<file path="src/rtl/detector_scheduler_pkg.sv">
// Shared widths and helpers for the K-best detector front-end sequencer.
package detector_scheduler_pkg;

    localparam int WL      = 15;
    localparam int R_ELEMS = 36;
    localparam int Y_ELEMS = 8;
    localparam int X_W     = 16;

    typedef enum logic {
        ST_IDLE = 1'b0,
        ST_RUN  = 1'b1
    } sched_state_t;

    function automatic int clog2(input int value);
        int result;
        result = 0;
        for (int v = value - 1; v > 0; v = v >> 1) begin
            result = result + 1;
        end
        return result;
    endfunction

endpackage

</file>
<file path="src/rtl/det_out_fifo.sv">
// First-word-fall-through result FIFO; a push on a full FIFO is legal only alongside a pop.
module det_out_fifo
    import detector_scheduler_pkg::*;
#(
    parameter int WIDTH = 17,
    parameter int DEPTH = 8
)(
    input  logic                     clk,
    input  logic                     rst,
    input  logic                     push,
    input  logic [WIDTH-1:0]         push_data,
    input  logic                     pop,
    output logic [WIDTH-1:0]         head_data,
    output logic [clog2(DEPTH):0]    count,
    output logic                     full,
    output logic                     empty
);
    localparam int AW = clog2(DEPTH);

    logic [WIDTH-1:0] mem [DEPTH];
    logic [AW-1:0]    wr_ptr_reg;
    logic [AW-1:0]    rd_ptr_reg;
    logic [AW:0]      count_reg;
    logic             do_pop;

    assign empty     = (count_reg == '0);
    assign full      = (count_reg == (AW+1)'(DEPTH));
    assign count     = count_reg;
    assign do_pop    = pop & ~empty;
    // Head is forced to zero while empty so stale storage never leaks onto x_data.
    assign head_data = empty ? '0 : mem[rd_ptr_reg];

    always_ff @(posedge clk) begin
        if (push) begin
            mem[wr_ptr_reg] <= push_data;
        end
    end

    always_ff @(posedge clk or negedge rst) begin
        if (!rst) begin
            wr_ptr_reg <= '0;
            rd_ptr_reg <= '0;
            count_reg  <= '0;
        end else begin
            if (push) begin
                wr_ptr_reg <= wr_ptr_reg + 1'b1;
            end
            if (do_pop) begin
                rd_ptr_reg <= rd_ptr_reg + 1'b1;
            end
            case ({push, do_pop})
                2'b10:   count_reg <= count_reg + 1'b1;
                2'b01:   count_reg <= count_reg - 1'b1;
                default: count_reg <= count_reg;
            endcase
        end
    end

    a_no_overflow: assert property (@(posedge clk) disable iff (!rst) !(push && full && !do_pop));

endmodule

</file>
<file path="src/rtl/detector_scheduler.sv">
// Feeds R/Y into the non-stallable detector, tags vectors in flight and buffers
// detected X under a credit limit so downstream backpressure never loses a result.
module detector_scheduler
    import detector_scheduler_pkg::*;
#(
    parameter int WL      = detector_scheduler_pkg::WL,
    parameter int DET_LAT = 32,
    parameter int DEPTH   = 8
)(
    input  logic                    clk,
    input  logic                    rst,
    input  logic [R_ELEMS*WL-1:0]   r_data,
    input  logic                    r_valid,
    output logic                    r_ready,
    input  logic [Y_ELEMS*WL-1:0]   y_data,
    input  logic                    y_valid,
    input  logic                    y_last,
    output logic                    y_ready,
    output logic [R_ELEMS*WL-1:0]   det_rmat,
    output logic [Y_ELEMS*WL-1:0]   det_yarr,
    input  logic [X_W-1:0]          det_x,
    output logic [X_W-1:0]          x_data,
    output logic                    x_last,
    output logic                    x_valid,
    input  logic                    x_ready,
    output logic                    busy
);
    localparam int CW = clog2(DEPTH) + 1;

    sched_state_t            state_reg, state_next;
    logic                    alive_reg;
    logic [R_ELEMS*WL-1:0]   rmat_reg;
    logic                    issue_reg, issue_last_reg;
    logic [DET_LAT-1:0]      tag_v_reg, tag_last_reg;
    logic [CW-1:0]           inflight_reg;
    logic [CW-1:0]           fifo_count;
    logic [CW:0]             credit_sum;
    logic                    credit_ok, r_fire, y_fire, tag_exit;
    logic                    fifo_full, fifo_empty;
    logic [X_W:0]            fifo_head;

    // Credits cover both buffered and in-flight results, so y_ready never looks at x_ready.
    assign credit_sum = {1'b0, fifo_count} + {1'b0, inflight_reg};
    assign credit_ok  = (credit_sum < (CW+1)'(DEPTH));
    assign r_ready    = (state_reg == ST_IDLE) & alive_reg;
    assign y_ready    = (state_reg == ST_RUN) & credit_ok;
    assign r_fire     = r_valid & r_ready;
    assign y_fire     = y_valid & y_ready;
    assign tag_exit   = tag_v_reg[DET_LAT-1];
    assign busy       = (state_reg == ST_RUN) | (inflight_reg != '0) | (fifo_count != '0);

    always_comb begin
        state_next = state_reg;
        case (state_reg)
            ST_IDLE: if (r_fire) state_next = ST_RUN;
            ST_RUN:  if (y_fire && y_last) state_next = ST_IDLE;
            default: state_next = ST_IDLE;
        endcase
    end

    always_ff @(posedge clk or negedge rst) begin
        if (!rst) begin
            state_reg      <= ST_IDLE;
            alive_reg      <= 1'b0;
            rmat_reg       <= '0;
            det_rmat       <= '0;
            det_yarr       <= '0;
            issue_reg      <= 1'b0;
            issue_last_reg <= 1'b0;
            tag_v_reg      <= '0;
            tag_last_reg   <= '0;
            inflight_reg   <= '0;
        end else begin
            state_reg      <= state_next;
            alive_reg      <= 1'b1;
            issue_reg      <= y_fire;
            issue_last_reg <= y_fire & y_last;
            if (r_fire) begin
                rmat_reg <= r_data;
            end
            if (y_fire) begin
                det_yarr <= y_data;
                det_rmat <= rmat_reg;
            end
            // Tags enter one cycle after det_yarr is registered, aligning the exit with det_x.
            tag_v_reg    <= {tag_v_reg[DET_LAT-2:0], issue_reg};
            tag_last_reg <= {tag_last_reg[DET_LAT-2:0], issue_last_reg};
            case ({y_fire, tag_exit})
                2'b10:   inflight_reg <= inflight_reg + 1'b1;
                2'b01:   inflight_reg <= inflight_reg - 1'b1;
                default: inflight_reg <= inflight_reg;
            endcase
        end
    end

    det_out_fifo #(
        .WIDTH (X_W + 1),
        .DEPTH (DEPTH)
    ) u_out_fifo (
        .clk       (clk),
        .rst       (rst),
        .push      (tag_exit),
        .push_data ({tag_last_reg[DET_LAT-1], det_x}),
        .pop       (x_valid & x_ready),
        .head_data (fifo_head),
        .count     (fifo_count),
        .full      (fifo_full),
        .empty     (fifo_empty)
    );

    assign x_valid = ~fifo_empty;
    assign x_last  = fifo_head[X_W];
    assign x_data  = fifo_head[X_W-1:0];

endmodule
</file>
<file path="config.mk">
export PLATFORM = asap7
export DESIGN_NAME = detector_scheduler
export DESIGN_NICKNAME = d
export VERILOG_FILES = /design/src/rtl/detector_scheduler_pkg.sv /design/src/rtl/det_out_fifo.sv /design/src/rtl/detector_scheduler.sv
export SDC_FILE = /design/constraint.sdc
export NUM_CORES = 2
export LEC_CHECK = 0
export BUFFER_PORTS_ARGS = -buffer_cell BUFx2_ASAP7_75t_R
export CAP_MARGIN = 20
export CORE_AREA = 1.2 1.2 45.6 45.8
export CORNER = TC
export DETAILED_ROUTE_END_ITERATION = 8
export DIE_AREA = 0 0 46.8 47
export PLACE_DENSITY = 0.68
export RECOVER_POWER = 25
export SETUP_SLACK_MARGIN = 50.0
export SKIP_LAST_GASP = 1
export SYNTH_ARGS = -nofsm -noshare
export SYNTH_HDL_FRONTEND = slang
export SYNTH_SLANG_ARGS = --single-unit
</file>
<file path="constraint.sdc">
# times in ps, capacitances in fF
create_clock -name clk -period 960 [get_ports clk]
set_input_delay 48 -clock clk [delete_from_list [all_inputs] [get_ports clk]]
set_output_delay 48 -clock clk [all_outputs]
set_load 0.5 [all_outputs]
</file>
Yosys cells after proc, flatten, opt, wreduce, memory -nomap -nowiden
Memories as Yosys holds them, arrays and structs flattened.
Index checks and enable logic that the tools add are counted.
W data, S select, Z words.
{"block": "word_totals", "elab_cells": 51, "ram_bits": 136, "ff_bits": 1282, "mem_count": 1, "input_bits": 682}
{"block": "classes", "n_eq_ne": 4, "mux": 8, "addsub": 7, "n_lt_le_gt_ge": 1, "reduce_logical": 6, "n_bitwise": 11}
{"memory": "u_out_fifo.mem", "words": 8, "width": 17, "rd": 1, "rd_ports_with_merged_regs": 0, "write_ports": 1, "line_no": "det_out_fifo.sv:20", "source": "logic [WIDTH-1:0] mem [DEPTH];"}
{"cell": "$mux W17", "count": 1}
{"cell": "$pmux W4 S2", "count": 2}
{"cell": "$add A4 B1 Y4 const B", "count": 2}
{"cell": "$reduce_bool A4 Y1", "count": 2}
{"cell": "$sub A4 B1 Y4 const B", "count": 2}
{"cell": "$and A1 B1 Y1", "count": 7}
{"cell": "$add A3 B1 Y3 const B", "count": 2}
{"cell": "$add A4 B4 Y5", "count": 1}
{"cell": "$lt A5 B4 Y1 const B", "count": 1}
{"cell": "$eq A2 B1 Y1 const B", "count": 2}
{"cell": "$eq A2 B2 Y1 const B", "count": 2}
{"cell": "$logic_not A4 Y1", "count": 1}
{"cell": "$mux W1", "count": 4}
{"cell": "$reduce_bool A2 Y1", "count": 2}
{"cell": "$not A1 Y1", "count": 2}
{"cell": "$or A1 B1 Y1", "count": 2}
{"cell": "$pmux W1 S2", "count": 1}
{"cell": "$logic_and A1 B1 Y1", "count": 1}

Logic depth before layout (Yosys ltp)
{"block": "logic_depth", "depth_word": 7, "depth_mapped": 11}

By module
Synthesis repeated with hierarchy kept, for this count alone.
{"block": "hier_totals", "cells_unflattened": 5561, "area_unflattened_um2": 870.907}
{"module": "detector_scheduler", "n_inst": 1, "cells_per_inst": 4807, "area_each_um2": 772.157, "seq_area_each_um2": 482.190}
{"module": "det_out_fifo", "n_inst": 1, "cells_per_inst": 754, "area_each_um2": 98.750, "seq_area_each_um2": 43.448}

Worst setup path after synthesis
No wires, ideal clock.
{"block": "synth_timing", "kind": "register to register", "from": "reg u_out_fifo.count_reg[2], in the netlist u_out_fifo.count[2]", "to": "reg inflight_reg[2]", "stages_incl_launch_ff": 11, "arrival_ps": 388.5, "required_ps": 951.3, "setup_slack_ps": 562.8, "setup_ps": 8.7, "synth_period_minus_slack_ps": 397.2, "path_cell_list": "DFFASRHQNx1 > OR2x2 > AND5x2 > NAND2x2 > BUFx3 > BUFx2 > AND2x2 > FAx1 > OR5x1 > OA21x2 > AO221x1"}
{"block": "synth_via", "elab_chain_len": 6}
{"item": "start, declared", "line_no": "det_out_fifo.sv:23", "source": "logic [AW:0] count_reg;"}
{"item": "start signal, assigned", "line_no": "det_out_fifo.sv:52", "source": "2'b10: count_reg <= count_reg + 1'b1;"}
{"item": "start signal, assigned", "line_no": "det_out_fifo.sv:53", "source": "2'b01: count_reg <= count_reg - 1'b1;"}
{"item": "start signal, assigned", "line_no": "det_out_fifo.sv:54", "source": "default: count_reg <= count_reg;"}
{"item": "$add A4 B4 Y5 *", "line_no": "detector_scheduler.sv:43", "source": "assign credit_sum = {1'b0, fifo_count} + {1'b0, inflight_reg};"}
{"item": "$lt A5 B4 Y1 *", "line_no": "detector_scheduler.sv:44", "source": "assign credit_ok = (credit_sum < (CW+1)'(DEPTH));"}
{"item": "$and A1 B1 Y1 *", "line_no": "detector_scheduler.sv:46", "source": "assign y_ready = (state_reg == ST_RUN) & credit_ok;"}
{"item": "$and A1 B1 Y1 *", "line_no": "detector_scheduler.sv:48", "source": "assign y_fire = y_valid & y_ready;"}
{"item": "$eq A2 B1 Y1 or $eq A2 B2 Y1 (tied branches)", "line_no": "detector_scheduler.sv:88", "source": "case ({y_fire, tag_exit})"}
{"item": "$pmux W4 S2 or $reduce_bool A2 Y1 (tied branches)"}
{"item": "end signal, assigned", "line_no": "detector_scheduler.sv:89", "source": "2'b10: inflight_reg <= inflight_reg + 1'b1;"}
{"item": "end signal, assigned", "line_no": "detector_scheduler.sv:90", "source": "2'b01: inflight_reg <= inflight_reg - 1'b1;"}
{"item": "end signal, assigned", "line_no": "detector_scheduler.sv:91", "source": "default: inflight_reg <= inflight_reg;"}
{"item": "end, declared", "line_no": "detector_scheduler.sv:35", "source": "logic [CW-1:0] inflight_reg;"}
Mark *: on every way between the ends. The rest lies on a longest branch, timed or not.
A chain may end at the register's enable or synchronous reset.

Worst setup path after layout
{"block": "layout_timing", "from": "reg u_out_fifo.count_reg[2], in the netlist u_out_fifo.count[2]", "to": "reg det_yarr[95]"}
{"block": "layout_via", "elab_chain_len": 4}
{"item": "$add A4 B4 Y5", "line_no": "detector_scheduler.sv:43"}
{"item": "$lt A5 B4 Y1", "line_no": "detector_scheduler.sv:44"}
{"item": "$and A1 B1 Y1", "line_no": "detector_scheduler.sv:46"}
{"item": "$and A1 B1 Y1", "line_no": "detector_scheduler.sv:48"}
{"item": "end signal, assigned", "line_no": "detector_scheduler.sv:82", "source": "det_yarr <= y_data;"}
{"item": "end, declared", "line_no": "detector_scheduler.sv:20", "source": "output logic [Y_ELEMS*WL-1:0] det_yarr,"}
No other way between the ends.

==> qor.txt <==
outcome - finished, violations left
failing checks - capacitance limit, slew limit
Logic pwr share - 0.404
synth warn - 1
RD Place Congestion - 0.642
initial drt markers - 1976
sequential-to-total area share from yosys stat - 0.602
IO Port Bufs - 1362
final WL - 26700 um
max-slew violation count - 646
Yosys cell types - 36
M2 Track Usage GR - 0.301
Max FO, Critical Path - 143
core footprint - 0.00196 mm2
grt M4 use - 0.0720
hold slack - 8.67 ps
Simple-Gate Fraction of Synth Area - 0.152
final net count - 10600
Antenna Nets Post-Route - 0
Max clock buf depth - 3
internal power - 5660 uW
crit start category - flop
Hold Crit Class - input pin to flop
syn_area_per_cell - 0.156 um2
post-synth top area cell - DFFASRHQNx1
Top Usage Layer GRT - M2
RSZ-0062 raised after global routing - false
#FFs+latches synth - 1418
main area contributors after synthesis - DFFASRHQNx1 (56%), AOI21x1 (7.2%), AO21x1 (7.0%)
Rows - 164
Synth-to-Final Area Change - 37.4%
crit path capture type - flop
Setup CP Type - flop to flop
Tightest Pin Transition - 540 ps
routed length per instance - 2.58 um
WHS Path Cells - 4
final hold viol count - 0
largest family of logic cells by synthesized area - compound AO/OA/AOI/OAI gates
vias in the first global route - 62900
max_cap viols - 2
Non-Filler Instances - 10400
Sw Ratio - 0.342
Initial Utilization - 0.445
Final setup viols - 0
Pleak - 0.832 uW
xor and xnor area share after synthesis - 0.00129
count leader, synth - DFFASRHQNx1
Reg2Reg Depth - 6
total number of vias - 71500
clock root buffer - BUFx16f
all-layer global routing usage - 0.139
Post-synth top flop - DFFASRHQNx1
Async S/R FF share, synth - 0.904
CP arrival - 709 ps
CTS HTree Levels - 3
Die H - 47 um
Final Critical Period - 621 ps
total CTS buffers - 78
GRT overflow - 0
maximum VDD drop - 3.19 mV
Clock power frac - 0.182
Setup TNS Final - 0 ps
Vias/cell - 6.90
Final Skew - 11.4 ps
Total Die Area - 0.00220 mm2
Cells after Synth - 5583
CP required - 1048 ps
DRC Markers - 0
number of I/O pins - 1363
Peak Freq - 1610 MHz
TritonCTS clock tree - done
Synth top area share - 0.557
Psw - 2940 uW
Final period util - 0.647
Adder-Cell Fraction of Synth Area - 0.000701
first-pass GRT wire length - 38300 um
largest net degree at the start of global routing - 188
Detailed Routing Iterations Pass 1 - 5
# Post-CTS Setup Buffers - 0
top cells by count, synth - DFFASRHQNx1 (1282), INVx1 (817), AO21x1 (701)
DP HPWL - 18200 um
# diodes - 0
fin util - 0.611
Pwr Density - 7160 mW/mm2
Mapped Area - 873 um2
number of clock sinks - 1418
M3 Usage GRT - 0.266
DP Cell Count - 8294
Relative slew margins - -0.688
die width - 46.8 um
CTS clk-pin slew, worst paths - 17 ps
sequential share of power - 0.415
share of layout cells above drive strength 1 - 0.372
reg2reg setup slack - 339 ps
Clock Latency Late Sink - 100 ps
Compound-Gate Fraction of Synth Area - 0.165
==> final timing paths <==
| path | start | endpoint |
|---|---|---|
| max | u_out_fifo.count[2] | det_yarr[95] |
| min | y_data[119] | det_yarr[119] |
| max reg2reg | u_out_fifo.count[2] | det_yarr[95] |
| min reg2reg | tag_last_reg[25] | tag_last_reg[26] |
| max in group asynchronous | rst | det_rmat[229] |
| min in group asynchronous | rst | det_rmat[476] |
==> timing repair <==
item / in CTS / in global routing
hold buffers: 1689 / 234
setup endpoints to repair: 0 / 0
hold endpoints to repair: 859 / 229
==> power by group through the flow <==
stage | clock (uW) | combinational, uW | sequential [uW]
after floorplan | 0 | 2160 | 3480
after global placement | 0 | 2890 | 3580
after detailed placement | 0 | 2920 | 3590
after CTS | 1560 | 3370 | 3550
after global routing | 1610 | 3630 | 3600
final | 1560 | 3470 | 3560
==> cells by family after synthesis <==
kind of cell | after synthesis
and+or+nand+nor | 1510
AOI/OAI and AO/OA | 1424
DFF | 1418
buffers and inverters | 1220
xor gates and xnor gates | 7
adders and majority gates | 3
other | 1
==> through the flow <==
stage / area [um2] / worst slack (ps) / power [uW]
detailed placement: 1020 / 460 / 6500
finish: 1200 / 339 / 8590
global placement: 1020 / 467 / 6470
CTS: 1180 / 427 / 8480
floorplan: 929 / 563 / 5640
global route: 1200 / 366 / 8850
==> worst max-delay path, cell delays in order, from the launching register on <==
cell	delay (ps)
DFFASRHQNx1	88
OR2x2	38
AND5x2	62
NAND2x2	42
BUFx10	46
BUFx10	67
AO21x2	86
==> area by class of cell <==
| cell class | count | area, um2 |
|---|---|---|
| clock buffer | 111 | 38.8 |
| clock inverter | 32 | 2.90 |
| fill | 9386 | 763 |
| inverter | 817 | 35.7 |
| multi-input combinational | 2944 | 279 |
| sequential | 1418 | 526 |
| tap | 411 | 12.0 |
| tie | 1283 | 56.1 |
| timing repair buffer | 3352 | 250 |
==> layer usage <==
layer / vias up / wire [um]
M4: 1123 / 4580
M3: 6487 / 12400
M2: 38700 / 8060
M1: 25200 / -
M5: 8 / 1660
M7: - / 0
M6: 0 / 7
==> layout by cell type, fill, tap and decap left out, types with 2 or more instances in the layout <==
| cell | count |
|---|---|
| AND2x2 | 21 |
| AND3x1 | 686 |
| AND4x1 | 5 |
| AO21x1 | 701 |
| AO21x2 | 58 |
| AOI211x1 | 2 |
| AOI21x1 | 542 |
| AOI22x1 | 3 |
| BUFx10 | 19 |
| BUFx16f | 9 |
| BUFx2 | 3309 |
| BUFx24 | 79 |
| BUFx3 | 22 |
| BUFx6f | 17 |
| BUFx8 | 8 |
| DFFASRHQNx1 | 1282 |
| DFFHQNx1 | 136 |
| FAx1 | 3 |
| INVx1 | 818 |
| INVx2 | 2 |
| INVx3 | 13 |
| INVx4 | 5 |
| INVx5 | 5 |
| INVx8 | 5 |
| NAND2x1 | 117 |
| NOR2x1 | 627 |
| OA211x2 | 69 |
| OA21x2 | 43 |
| OAI21x1 | 3 |
| OR2x2 | 4 |
| OR3x1 | 41 |
| OR4x1 | 3 |
| TIEHIx1 | 1283 |
| XNOR2x2 | 6 |
(Power assumes the default switching activity.)
